$ cat config.mk
export PLATFORM = asap7
export DESIGN_NAME = mem_arbiter
export DESIGN_NICKNAME = d
export VERILOG_FILES = /design/src/rtl/mem_arbiter_pkg.sv /design/src/rtl/mem_arbiter_arb_prio.sv /design/src/rtl/mem_arbiter.sv
export SDC_FILE = /design/constraint.sdc
export NUM_CORES = 1
export LEC_CHECK = 0
export ABC_CLOCK_PERIOD_IN_PS = 2740
export BUFFER_PORTS_ARGS = -buffer_cell BUFx4_ASAP7_75t_R
export CORE_AREA = 1 1 25.6 25.8
export CORNER = TC
export DETAILED_ROUTE_END_ITERATION = 6
export DIE_AREA = 0 0 26.6 26.8
export PLACE_DENSITY = 0.75
export SLEW_MARGIN = 20
export SYNTH_ARGS = -nofsm -noshare
export SYNTH_HDL_FRONTEND = slang
export SYNTH_SLANG_ARGS = --single-unit
$ cat constraint.sdc
# times in ps, capacitances in fF
create_clock -name clk -period 2740 [get_ports clk]
set_input_delay 137 -clock clk [delete_from_list [all_inputs] [get_ports clk]]
set_output_delay 137 -clock clk [all_outputs]
set_load 1 [all_outputs]
$ cat src/rtl/mem_arbiter_pkg.sv
// Shared constants for the I/D memory arbiter.
// Holds the default widths, the starvation limit, the read/write encoding,
// the FSM state encoding and the transaction owner encoding.
package mem_arbiter_pkg;

    localparam int ADDR_W_DEF     = 30;   // word-line address (128-bit lines)
    localparam int DATA_W_DEF     = 128;  // line data width
    localparam int STARVE_MAX_DEF = 4;    // D grants allowed while I waits

    localparam logic RW_READ  = 1'b0;
    localparam logic RW_WRITE = 1'b1;

    typedef enum logic [1:0] {
        ST_IDLE  = 2'd0,
        ST_ISSUE = 2'd1,
        ST_WAIT  = 2'd2
    } state_t;

    typedef enum logic {
        OWNER_IC = 1'b0,
        OWNER_DC = 1'b1
    } owner_t;

endpackage

$ cat src/rtl/mem_arbiter_arb_prio.sv
// Grant selection between the I-cache and D-cache request ports.
// D-side has priority, but after STARVE_MAX consecutive D grants taken while
// the I-side was waiting, the I-side wins the next arbitration.
// Ports:
//   clk, reset          clock and asynchronous active-high reset
//   ic_valid, dc_valid  pending requests from each side
//   idle                arbiter may grant this cycle
//   grant_ic, grant_dc  one-hot (or zero) grant, combinational
module arb_prio
    import mem_arbiter_pkg::*;
#(
    parameter int STARVE_MAX = STARVE_MAX_DEF
) (
    input  logic clk,
    input  logic reset,
    input  logic ic_valid,
    input  logic dc_valid,
    input  logic idle,
    output logic grant_ic,
    output logic grant_dc
);

    localparam int CNT_W = $clog2(STARVE_MAX + 1);

    logic [CNT_W-1:0] starve_cnt_reg;
    logic [CNT_W-1:0] starve_cnt_next;
    logic             starved;

    assign starved  = (starve_cnt_reg == CNT_W'(STARVE_MAX));
    assign grant_ic = idle && ic_valid && (!dc_valid || starved);
    assign grant_dc = idle && dc_valid && !(ic_valid && starved);

    // Counts only D grants that bypassed a waiting I request; saturates.
    always_comb begin
        starve_cnt_next = starve_cnt_reg;
        if (grant_ic) begin
            starve_cnt_next = '0;
        end else if (grant_dc && ic_valid && !starved) begin
            starve_cnt_next = starve_cnt_reg + CNT_W'(1);
        end
    end

    always_ff @(posedge clk or posedge reset) begin
        if (reset) begin
            starve_cnt_reg <= '0;
        end else begin
            starve_cnt_reg <= starve_cnt_next;
        end
    end

endmodule

$ cat src/rtl/mem_arbiter.sv
// Arbitrates I-cache reads and D-cache reads/writes onto a single main-memory
// port with at most one transaction outstanding.
// Ports:
//   clk, reset                       clock, asynchronous active-high reset
//   ic_req_* / ic_resp_*             I-cache read request and response pulse
//   dc_req_* / dc_resp_*             D-cache request and response pulse
//                                    (write ack returns zero data)
//   mem_req_* / mem_resp_*           main-memory request and read response
module mem_arbiter
    import mem_arbiter_pkg::*;
#(
    parameter int ADDR_W     = ADDR_W_DEF,
    parameter int DATA_W     = DATA_W_DEF,
    parameter int STARVE_MAX = STARVE_MAX_DEF
) (
    input  logic                clk,
    input  logic                reset,
    input  logic                ic_req_valid,
    input  logic [ADDR_W-1:0]   ic_req_addr,
    output logic                ic_req_ready,
    output logic                ic_resp_valid,
    output logic [DATA_W-1:0]   ic_resp_data,
    input  logic                dc_req_valid,
    input  logic                dc_req_rw,
    input  logic [ADDR_W-1:0]   dc_req_addr,
    input  logic [DATA_W-1:0]   dc_req_data,
    input  logic [DATA_W/8-1:0] dc_req_mask,
    output logic                dc_req_ready,
    output logic                dc_resp_valid,
    output logic [DATA_W-1:0]   dc_resp_data,
    output logic                mem_req_valid,
    output logic                mem_req_rw,
    output logic [ADDR_W-1:0]   mem_req_addr,
    output logic [DATA_W-1:0]   mem_req_data,
    output logic [DATA_W/8-1:0] mem_req_mask,
    input  logic                mem_req_ready,
    input  logic                mem_resp_valid,
    input  logic [DATA_W-1:0]   mem_resp_data
);

    localparam int MASK_W = DATA_W / 8;

    state_t              state_reg, state_next;
    owner_t              owner_reg;
    logic                rw_reg;
    logic [ADDR_W-1:0]   addr_reg;
    logic [DATA_W-1:0]   data_reg;
    logic [MASK_W-1:0]   mask_reg;
    logic                ic_resp_valid_reg, dc_resp_valid_reg;
    logic [DATA_W-1:0]   ic_resp_data_reg, dc_resp_data_reg;

    logic idle, grant_ic, grant_dc, write_accept, read_done;

    // No grant while a response pulse is on the outputs, and ready must stay
    // low for the whole time reset is asserted.
    assign idle = (state_reg == ST_IDLE) && !ic_resp_valid_reg
                  && !dc_resp_valid_reg && !reset;

    arb_prio #(
        .STARVE_MAX(STARVE_MAX)
    ) u_arb_prio (
        .clk      (clk),
        .reset    (reset),
        .ic_valid (ic_req_valid),
        .dc_valid (dc_req_valid),
        .idle     (idle),
        .grant_ic (grant_ic),
        .grant_dc (grant_dc)
    );

    assign write_accept = (state_reg == ST_ISSUE) && mem_req_ready && (rw_reg == RW_WRITE);
    assign read_done    = (state_reg == ST_WAIT) && mem_resp_valid;

    always_ff @(posedge clk or posedge reset) begin
        if (reset) begin
            state_reg <= ST_IDLE;
        end else begin
            state_reg <= state_next;
        end
    end

    always_comb begin
        state_next = state_reg;
        case (state_reg)
            ST_IDLE:  if (grant_ic || grant_dc) state_next = ST_ISSUE;
            ST_ISSUE: if (mem_req_ready) state_next = (rw_reg == RW_WRITE) ? ST_IDLE : ST_WAIT;
            ST_WAIT:  if (mem_resp_valid) state_next = ST_IDLE;
            default:  state_next = ST_IDLE;
        endcase
    end

    always_ff @(posedge clk or posedge reset) begin
        if (reset) begin
            owner_reg         <= OWNER_IC;
            rw_reg            <= RW_READ;
            addr_reg          <= '0;
            data_reg          <= '0;
            mask_reg          <= '0;
            ic_resp_valid_reg <= 1'b0;
            dc_resp_valid_reg <= 1'b0;
            ic_resp_data_reg  <= '0;
            dc_resp_data_reg  <= '0;
        end else begin
            ic_resp_valid_reg <= 1'b0;
            dc_resp_valid_reg <= 1'b0;
            if (grant_ic) begin
                // I-side only ever reads; no write payload travels with it.
                owner_reg <= OWNER_IC;
                rw_reg    <= RW_READ;
                addr_reg  <= ic_req_addr;
                data_reg  <= '0;
                mask_reg  <= '0;
            end else if (grant_dc) begin
                owner_reg <= OWNER_DC;
                rw_reg    <= dc_req_rw;
                addr_reg  <= dc_req_addr;
                data_reg  <= dc_req_data;
                mask_reg  <= dc_req_mask;
            end
            if (write_accept) begin
                dc_resp_valid_reg <= 1'b1;
                dc_resp_data_reg  <= '0;
            end
            if (read_done) begin
                if (owner_reg == OWNER_IC) begin
                    ic_resp_valid_reg <= 1'b1;
                    ic_resp_data_reg  <= mem_resp_data;
                end else begin
                    dc_resp_valid_reg <= 1'b1;
                    dc_resp_data_reg  <= mem_resp_data;
                end
            end
        end
    end

    assign ic_req_ready  = grant_ic;
    assign dc_req_ready  = grant_dc;
    assign ic_resp_valid = ic_resp_valid_reg;
    assign ic_resp_data  = ic_resp_data_reg;
    assign dc_resp_valid = dc_resp_valid_reg;
    assign dc_resp_data  = dc_resp_data_reg;
    assign mem_req_valid = (state_reg == ST_ISSUE);
    assign mem_req_rw    = rw_reg;
    assign mem_req_addr  = addr_reg;
    assign mem_req_data  = data_reg;
    assign mem_req_mask  = mask_reg;

endmodule

## Word-level counts from Yosys, hierarchy flattened

Cells that the tools add are included.

| storage, ports and cells | value |
|---|---|
| word-level logic and storage cells | 70 |
| register bits after elaboration | 439 |
| RAM bits | 0 |
| memories | 0 |
| output and inout port bits | 436 |
| bits of input ports | 339 |
| ROM bits | 0 |
| latch bits | 0 |

| operators by class | value |
|---|---|
| magnitude comparators | 0 |
| mux-type cells | 25 |
| reduce and logical (&&, ||, !) cells | 26 |
| div/mod/pow operators | 0 |
| $add $sub $neg | 1 |
| shift operators | 0 |
| equal/unequal tests | 6 |
| multiply operators | 0 |
| bitwise logic cells | 1 |

Operator list:

| operator | count |
|---|---|
| two-way mux 128 bit | 5 |
| two-way mux 30 bit | 2 |
| two-way mux 16 bit | 2 |
| logical AND 1 bit | 13 |
| two-way mux 1 bit | 9 |
| two-way mux 2 bit | 4 |
| zero test 1 bit | 6 |
| two-way mux 3 bit | 2 |
| one-hot mux 2 bit (3 select lines) | 1 |
| != test 2 x 1 -> 1 bit, second input constant | 2 |
| nonzero test 2 bit | 2 |
| adder 3 x 1 -> 3 bit, second input constant | 1 |
| == test 3 bit, second input constant | 1 |
| AND reduction 3 bit | 1 |
| == test 2 x 1 -> 1 bit, second input constant | 1 |
| == test 2 bit, second input constant | 1 |
| zero test 2 bit | 1 |
| logical OR 1 bit | 2 |
| != test 2 bit, second input constant | 1 |
| AND reduction 2 bit | 1 |
| NOT 1 bit | 1 |

## Logic depth before layout (Yosys ltp)

Gate-level depths: netlist of run 1.

| depth | value |
|---|---|
| word-level depth | 10 |
| depth in mapped cells | 7 |
| mapped depth without buffers | 4 |

## By module

A second synthesis of run 1 with hierarchy kept.

| unflattened totals | value |
|---|---|
| cells, all modules | 2051 |
| area, all modules | 321.387 µm² |

Modules (own cells, without submodules):

| module | cells an instance | area an instance (µm²) | seq. area each (µm²) | instances |
|---|---|---|---|---|
| mem_arbiter | 2026 | 318.369 | 165.279 | 1 |
| arb_prio | 25 | 3.018 | 1.137 | 1 |

## Worst setup path before layout of run 1

OpenSTA, ideal clock, no wires.

| timing path | value |
|---|---|
| kind | input to output |
| from | in reset |
| to | out ic_req_ready |
| arrival | 1796.2 ps |
| data required time | 2603.0 ps |
| stages on the path | 5 |
| path slack | 806.8 ps |
| cell sequence | INVx1 > AND3x1 > NAND2x1 > BUFx2 > INVx1 |

| between the ends | value |
|---|---|
| cells in the longest elaborated chain, start to end | 4 |

Ends and longest elaborated chain:

| what | line | source |
|---|---|---|
| start, declared | mem_arbiter.sv:17 | `input logic reset,` |
| zero test 1 bit (no source line) | - |  |
| logical AND 1 bit | mem_arbiter.sv:57 | `&& !dc_resp_valid_reg && !reset;` |
| logical AND 1 bit (2 in a row) | mem_arbiter_arb_prio.sv:30 | `assign grant_ic = idle && ic_valid && (!dc_valid \|\| starved);` |
| end, declared | mem_arbiter.sv:20 | `output logic ic_req_ready,` |

Every way passes these cells.

## Worst setup path in the final report of run 1

| timing path | value |
|---|---|
| from | in reset |
| to | reg data_reg[91] (netlist: mem_req_data[91]) |

| between the ends | value |
|---|---|
| cells in the longest elaborated chain, start to end | 5 |

Ends and longest elaborated chain:

| what | line | source |
|---|---|---|
| zero test 1 bit (no source line) * | - |  |
| logical AND 1 bit * | mem_arbiter.sv:57 |  |
| logical AND 1 bit, on equally long branches (2 in a row) | mem_arbiter_arb_prio.sv:30, mem_arbiter_arb_prio.sv:31 |  |
| two-way mux 128 bit / nonzero test 2 bit (equally long branches) | - |  |
| end signal, assigned | mem_arbiter.sv:117 | `data_reg <= dc_req_data;` |
| end, declared | mem_arbiter.sv:47 | `logic [DATA_W-1:0] data_reg;` |

Mark *: on every way between the ends. The rest lies on a longest branch, timed or not.
A chain may end at the register's enable or synchronous reset.

==> results of run 1 <==
[final timing paths]
kind                       slack, ps                end          startpoint
hold / removal                    57   mem_req_data[78]               reset
min in group clk                  61  dc_resp_data[126]  mem_resp_data[126]
hold reg to reg                   67       state_reg[1]          mem_req_rw
max in group asynchronous       2440   mem_req_addr[27]               reset
setup reg to reg                2153   mem_req_data[91]        state_reg[0]
setup / recovery                2081   mem_req_data[91]               reset
[cells in the mapped netlist, types with 2 or more instances]
cell         number  area share (%)
DFFASRHQNx1     439              60
AO21x1            2           0.064
OA21x2          159             5.9
OA22x2           30             1.6
NAND2x1           3           0.095
BUFx6f           24             1.3
AO22x1          134             6.4
BUFx3             4            0.13
AO31x2            2            0.17
AO32x1           32             1.4
AND3x1            2           0.064
OR4x1             3            0.11
INVx1           445             7.1
AND2x2           33             1.0
OR2x2           128             4.1
BUFx2            83             2.2
AOI21x1           2           0.085
AO22x2          140             7.4
[routing by layer]
metal	track usage (%)	up-vias
M4	6.96	556
M3	24.6	1916
M1	-	7224
M2	26.6	11267
M6	0	2
M7	0	-
M5	6.83	4
[cells by family after synthesis]
kind of cell,share of synthesized area (%)
AO/OA/AOI/OAI,23.0
AND/OR/NAND/NOR,5.65
buffers and inverters,10.8
other,0.0159
flip-flops,60.5
XOR/XNOR,0.0583
[layout make-up]
type                            instances  share of cell area (%)
Multi-Input combinational cell        678                    20.6
Clock inverter                          9                   0.217
Clock buffer                           37                    2.52
Timing Repair Buffer                  792                    21.8
Tap cell                              182                    1.38
Inverter                              446                    5.11
Sequential cell                       439                    43.4
Tie cell                              439                    5.01
[stage by stage]
stage	instances	worst slack [ps]	power, uW
after floorplan	2115	807	597
after global placement	2967	2052	798
after detailed placement	2967	2047	803
after CTS	3013	2078	945
after global routing	3022	2091	974
final	3022	2081	945
[critical path: stages]
cell and delay [ps]:
BUFx4 22, INVx4 24, NAND2x1 150, AO21x2 120, BUFx3 110, AO22x2 49
[report_power, final]
group	internal, uW	leakage (uW)	switching (uW)
registers	321	0.0734	29.2
clock network	75.2	0.0159	67.7
logic	263	0.198	190
[cells in the final DEF (no fill, tap or decap), drive strengths merged]
| cell | Yosys | final |
|---|---|---|
| AO22 | 274 | 274 |
| NAND3 | 1 | 1 |
| AND2 | 34 | 34 |
| OR2 | 128 | 128 |
| AO21 | 2 | 2 |
| AO32 | 32 | 32 |
| BUF | 113 | 829 |
| OR4 | 3 | 3 |
| OA21 | 159 | 159 |
| INV | 446 | 455 |
| AO31 | 2 | 2 |
| AND4 | 2 | 2 |
| AND3 | 3 | 3 |
| AOI21 | 2 | 2 |
| TIEHI | 1 | 439 |
| OA22 | 30 | 30 |
| NAND2 | 3 | 3 |
| XOR2 | 1 | 1 |
| OAI21 | 1 | 1 |
| OR3 | 1 | 1 |
| DFFASRHQN | 439 | 439 |
==> flow_summary.ini, run 1 <==
[sta]
totalNegativeSetupSlack_ps = 0
period_needed_ps = 659
slew_viol_final = 0
fmax_mhz = 1520
fin_skew_ps = 6.70
setup_viol = 0
min_period_over_period_pct = 24.0
slew_headroom_pct = 13.1
hold_viol_final = 0
tightest_slew_ps = 278
rsz0062_at_grt = no
whs_ps = 56.8

[die]
die_h_um = 26.8
dieArea_sq_um = 713
die_width_um = 26.6
core_sq_um = 604
ios = 775
start_util_pct = 45.6
rows = 91

[clocking]
clk_pin_slew_ps = 21
cts_resized = 0
post-cts-setup-buffers = 0
root_buffer = BUFx8
cts_buffers = 25
cts_tree = built
htreeDepth = 1
holdBufCountCts = 0
clk_path_buf_depth = 3
insertion_delay_ps = 95
cts_sinks = 439

[route]
postRouteAntennaNets = 0
via_per_inst = 6.94
drtPass1Iterations = 6
route.detailed.drc = 0
m3_length_um = 3640
wl_m4_um = 1260
wl_m2_um = 2400
wl_um = 8030
routed-via-count = 20969
drtIter0Drc = 495
wl_per_cell_um = 2.66

[synthesis]
yosys_warnings = 1
synth_ff_type = DFFASRHQNx1
avgSynthCellArea_sq_um = 0.164
async_flop_share_pct = 100
synth.yosys.seq_area_share_pct = 60.5
syn_inst = 1677
netlist_area_sq_um = 275
yosys_register_bits = 439
synth_cell_types = 30

[finish]
area_delta_synth_final_pct = 39.3
multi_input_area_sq_um = 79.0
final_util_pct = 63.5
nFillCells = 2959
antenna_cells = 0
drive_gt1_share_pct = 47.1
fin_area_sq_um = 384
seqCellArea_sq_um = 166
fin_nets = 3160

[critical_path]
r2r_cells = 5
arrival_ps = 731
crit_path_end_kind = flop
critPathKind = in -> reg
cp_max_fo = 92
crit_required_ps = 2812
start_kind = input port

[job]
max_cap_viol_count = 0

[grt]
grt_pass1_vias = 18996
grt_start_max_net_pins = 156
grt_pass1_wl_um = 11600
overflow = 0
grtUsageTotal_pct = 13.0

[placed_design]
dpl-instance-area_sq_um = 370
gp_congestion = 0.597
hpwl_um = 5960
port_buffers = 774

[min_path]
min_path_type = in -> async

[outcome]
status = finished clean

[power_and_ir_drop]
power_per_cell_area_mw_per_mm2 = 2460
peakVddDrop_mv = 0.703
power_leakage_uw = 0.287
(Power assumes the default switching activity.)
==> run 2, diff against run 1 <==
Settings changed: ABC_AREA set to 1, ABC_CLOCK_PERIOD_IN_PS 2740 to 615, CORE_AREA 1 1 25.6 25.8 to 1 1 25.8 26, DIE_AREA 0 0 26.6 26.8 to 0 0 26.8 27, PLACE_DENSITY 0.75 to 0.78.
Clock period 2740 ps to 615 ps, I/O delays scaled along.
==> run 2 against run 1 <==
  * Clock-buffer cell count increased by 1
  * Synthesized cell count increased by 24%
  * First-iteration DRC count increased by 59%
  * Design area increased by 24%
  * Sequential share of layout area decreased by 8.5 points
  * Global-route usage increased by 2.5 points
  * Combinational power increased to 4.5 times the previous value
  * Synthesized area increased by 9.9%
  * Critical path type is now reg -> reg
  * Critical endpoint is now dc_resp_data[62]
  * Largest cell class unchanged
==> flow_summary.ini, run 2 <==
[clocking]
cts_sinks = 439
cts_tree = built
cts_resized = 0
root_buffer = BUFx8
clk_path_buf_depth = 3
clk_pin_slew_ps = 17
htreeDepth = 1
insertion_delay_ps = 98
post-cts-setup-buffers = 0
cts_buffers = 24

[sta]
slew_headroom_pct = 16.4
fin_skew_ps = 10.1
hold_viol_final = 0
totalNegativeSetupSlack_ps = 0
tightest_slew_ps = 267
slew_viol_final = 0
min_period_over_period_pct = 81.5
setup_viol = 0
rsz0062_at_grt = no
fmax_mhz = 1990
period_needed_ps = 501

[grt]
grt_start_max_net_pins = 123
grt_pass1_wl_um = 14400
overflow = 0
grt_pass1_vias = 25428
grtUsageTotal_pct = 15.5

[synthesis]
synth_top_area_share_pct = 55.0
async_flop_share_pct = 100
yosysMostFrequentCell = INVx1
synth.largest_area_cell = DFFASRHQNx1
synthTopCellsByCount = INVx1, DFFASRHQNx1, NOR2x1
yosys_warnings = 1
synth_area_leaders = DFFASRHQNx1, INVx1, NOR2x1, AO21x1, OAI22x1
yosys_register_bits = 439
synth_ff_type = DFFASRHQNx1
avgSynthCellArea_sq_um = 0.146
netlist_area_sq_um = 303
synth.yosys.seq_area_share_pct = 55.0
syn_inst = 2074
synth_cell_types = 27

[finish]
stdcell_count = 4376
final_cell_mix = BUFx2, BUFx4, INVx1
drive_gt1_share_pct = 45.0
antenna_cells = 0
area_delta_synth_final_pct = 57.6
final_util_pct = 77.7
final_common_cell = BUFx2
fin_area_sq_um = 477
fin_nets = 4515

[critical_path]
path_delay_family = simple AND/OR/NAND/NOR gates
critPathKind = reg -> reg
start_kind = flop
cpPeakStageDelay_ps = 92
slowest_stage = NAND2x2
crit_path_end_kind = flop
crit_required_ps = 684
crit_path_cell_trace = AND3x4 -> NAND2x1 -> NAND2x2 -> BUFx10 -> OAI22x1
arrival_ps = 571
critPathBufInv = 1
cp_max_fo = 44

[job]
max_cap_viol_count = 0

[power_and_ir_drop]
power_leakage_uw = 0.365
peakVddDrop_mv = 3.26
power.total_uw = 4180
power_per_cell_area_mw_per_mm2 = 8760

[outcome]
status = finished clean

[die]
dieArea_sq_um = 724
start_util_pct = 49.3
die_width_um = 26.8
ios = 775
rows = 92
die_h_um = 27
core_sq_um = 614

[placed_design]
hpwl_um = 6370
gp_congestion = 0.627
dpl.cell_count = 3385
dpl-instance-area_sq_um = 396
port_buffers = 774

[route]
routed-via-count = 28098
wl_um = 10300
drtIter0Drc = 788
route.detailed.drc = 0
drtPass1Iterations = 4
wl_per_cell_um = 2.35
via_per_inst = 6.42
postRouteAntennaNets = 0

[min_path]
min_path_type = in -> reg
[run 2: timing repair]
| item | in CTS | in global routing |
|---|---|---|
| hold buffers | 687 | 257 |
| setup endpoints to repair | 0 | 0 |
| endpoints found under the hold margin | 481 | 122 |
[run 2: cell type report]
cell class / instances / area, sq um
repair buffers: 1744 / 153
flip-flops and latches: 439 / 166
clock inverters: 4 / 0.875
multi-input cells: 893 / 95.1
clock buffers: 38 / 9.52
inverters: 635 / 28.0
fillers: 2127 / 137
tie cells: 439 / 19.2
well taps: 184 / 5.37
[run 2: path summary, 6_finish.rpt]
check,from,to,slack (ps),depth (start not counted)
max,state_reg[0],dc_resp_data[62],114,5
min,mem_resp_data[65],dc_resp_data[65],4,5
max reg2reg,state_reg[0],dc_resp_data[62],114,5
min reg2reg,dc_resp_data[50],dc_resp_data[50],55,1
max in group asynchronous,reset,ic_resp_data[22],357,8
min in group asynchronous,reset,mem_req_addr[10],15,5
[run 2: worst reg2reg max path, stage by stage, from the launching register on]
cell and delay [ps]:
DFFASRHQNx1 88, AND3x4 46, NAND2x1 79, NAND2x2 94, BUFx10 96, OAI22x1 73
[run 2: metrics by stage]
step	hold WS (ps)	setup WS, ps
floorplan	38.6	16.0
global placement	54.1	164
detailed placement	53.6	156
CTS	-36.7	149
global route	0.600	103
finish	3.79	114
[run 2: logic make-up (layout without fill, tap and decap cells)]
| family | after synthesis | in the layout | share of synthesized area, % |
|---|---|---|---|
| buf+inv | 741 | 2421 | 13.6 |
| simple gates | 449 | 449 | 15.7 |
| xor+xnor | 1 | 1 | 0.0530 |
| other cells | 1 | 439 | 0.0145 |
| flops | 439 | 439 | 55.0 |
| compound gates | 443 | 443 | 15.7 |
[run 2: report_power, final]
group          switching [uW]  total [uW]  leakage [uW]  internal [uW]
combinational             904        2030         0.279           1130
clock                     301         627        0.0152            326
sequential                264        1520        0.0711           1250
[run 2: routing by layer]
layer	vias up	track usage [%]	share of wire [%]	wire [um]
M5	4	5.93	6.3	646
M4	586	7.07	15	1580
M2	14755	30.2	27	2720
M3	2882	33.2	52	5300
M7	-	0	0.049	5
M1	9867	-	-	-
M6	4	0	0	0
==> run 3, diff against run 2 <==
Settings changed: ABC_CLOCK_PERIOD_IN_PS 615 to 490.
Clock period 615 ps to 490 ps, I/O delays scaled along.
==> run 3 against run 2 <==
  * Utilization is 0.19 points higher
  * Total power up 26%
  * Sequential power up 26%
  * Global-route usage is 0.081 points higher
  * Design area rose by 0.25%
  * Die area stayed put
  * Wire length is 2.9% higher
  * Final cell count is 0.50% higher
  * Clock-buffer cell count shrank 5
  * Register-to-register slack got worse by 14 ps
  * Non-clock buffer count grew 19
  * Setup slack got worse by 65 ps
==> flow_summary.ini, run 3 (synthesis results as in run 2) <==
[outcome]
status = finished clean

[power_and_ir_drop]
seqPwrFrac_pct = 36.4
swShare_pct = 35.6
combPwrFrac_pct = 48.7
power_per_cell_area_mw_per_mm2 = 11000
power_leakage_uw = 0.367
peakVddDrop_mv = 4.29
p_clk_share_pct = 15.0
internal-power_uw = 3380
power_switching_uw = 1870

[sta]
slew_headroom_pct = 12.0
whs_ps = 2.33
min_period_over_period_pct = 90.0
hold_viol_final = 0
period_needed_ps = 441
slew_viol_final = 0
tightest_slew_ps = 282
fin_ws_ps = 48.9
totalNegativeSetupSlack_ps = 0
setup_viol = 0
fin_skew_ps = 9.09
fmax_mhz = 2270
rsz0062_at_grt = no

[critical_path]
arrival_ps = 417
cp_max_fo = 32
crit_path_cell_trace = NAND2x2 -> NOR2x1 -> NOR2x2 -> INVx3 -> NAND2x1 -> INVx1 -> BUFx4
critPathKind = reg -> out
crit_required_ps = 466
start_kind = flop
slowest_stage = DFFASRHQNx1
crit_path_end_kind = primary output
cpPeakStageDelay_ps = 84

[clocking]
cts_tree = built
cts_resized = 0
htreeDepth = 1
cts_sinks = 439
root_buffer = BUFx8
clk_pin_slew_ps = 21
insertion_delay_ps = 97
cts_buffers = 25
clk_path_buf_depth = 3

[grt]
overflow = 0
grtUsageTotal_pct = 15.6
grt_pass1_vias = 25440
grt_start_max_net_pins = 168
grt_pass1_wl_um = 14500

[route]
wl_um = 10600
drtPass1Iterations = 4
via_per_inst = 6.51
route.detailed.drc = 0
wl_per_cell_um = 2.40
drtIter0Drc = 728
routed-via-count = 28647
postRouteAntennaNets = 0

[die]
ios = 775
start_util_pct = 49.3
rows = 92
core_sq_um = 614
die_width_um = 26.8
die_h_um = 27
dieArea_sq_um = 724

[placed_design]
post-place-ws_ps = 135
gp_congestion = 0.610
hpwl_um = 6490
port_buffers = 774
dpl-instance-area_sq_um = 396

[finish]
drive_gt1_share_pct = 45.3
fin_area_sq_um = 478
area_delta_synth_final_pct = 58.0
final_cell_mix = BUFx2, BUFx4, INVx1
antenna_cells = 0
final_common_cell = BUFx2
fin_nets = 4535
final_util_pct = 77.9

[job]
max_cap_viol_count = 0

[min_path]
min_path_type = in -> reg
-- run 3: final timing paths --
| check | depth (start not counted) | startpoint | slack, ps | end |
|---|---|---|---|---|
| worst max-delay path | 7 | u_arb_prio.starve_cnt_reg[0] | 49 | ic_req_ready |
| worst min-delay path | 5 | dc_req_data[92] | 2 | mem_req_data[92] |
| worst max register to register | 6 | state_reg[0] | 100 | mem_req_data[29] |
| worst min register to register | 1 | dc_resp_data[82] | 55 | dc_resp_data[82] |
| max in group asynchronous | 7 | reset | 297 | ic_resp_data[54] |
| min in group asynchronous | 5 | reset | 5 | ic_resp_data[107] |
-- run 3: power groups by stage --
| stage | clock, uW | combinational (uW) | sequential [uW] |
|---|---|---|---|
| after global placement | 0 | 2140 | 1900 |
| final | 787 | 2560 | 1910 |
| after detailed placement | 0 | 2160 | 1910 |
| after CTS | 780 | 2410 | 1890 |
| after global routing | 815 | 2650 | 1930 |
| after floorplan | 0 | 1230 | 1870 |
-- run 3: metrics by stage --
stage               power (uW)  std cells
CTS                       5080       4127
global route              5390       4398
finish                    5260       4398
detailed placement        4070       3392
floorplan                 3100       2512
global placement          4040       3392
-- run 3: worst max-delay path, delay by kind of cell, from the launching register on --
| kind | cells | cell delay [ps] |
|---|---|---|
| buffers and inverters | 3 | 89 |
| DFF | 1 | 84 |
| and+or+nand+nor | 4 | 126 |
-- run 3: timing repair --
item	CTS	global route
hold buffers	690	266
setup buffers	0	0
endpoints found under the hold margin	473	129
-- run 3: metal layers --
layer,track usage [%],routed length [um],vias to the layer above
M1,-,-,9909
M3,33.1,5370,3230
M4,6.44,1730,595
M2,32.1,2840,14907
M6,0,0,0
M7,0,0,-
M5,4.99,619,6
-- run 3: final cells by class --
cell class | count | area (sq um)
Sequential cell | 439 | 166
Multi-Input combinational cell | 893 | 95.1
Clock inverter | 12 | 1.20
Tap cell | 184 | 5.37
Clock buffer | 33 | 8.84
Inverter | 635 | 28.0
Fill cell | 2060 | 136
Tie cell | 439 | 19.2
Timing Repair Buffer | 1763 | 154
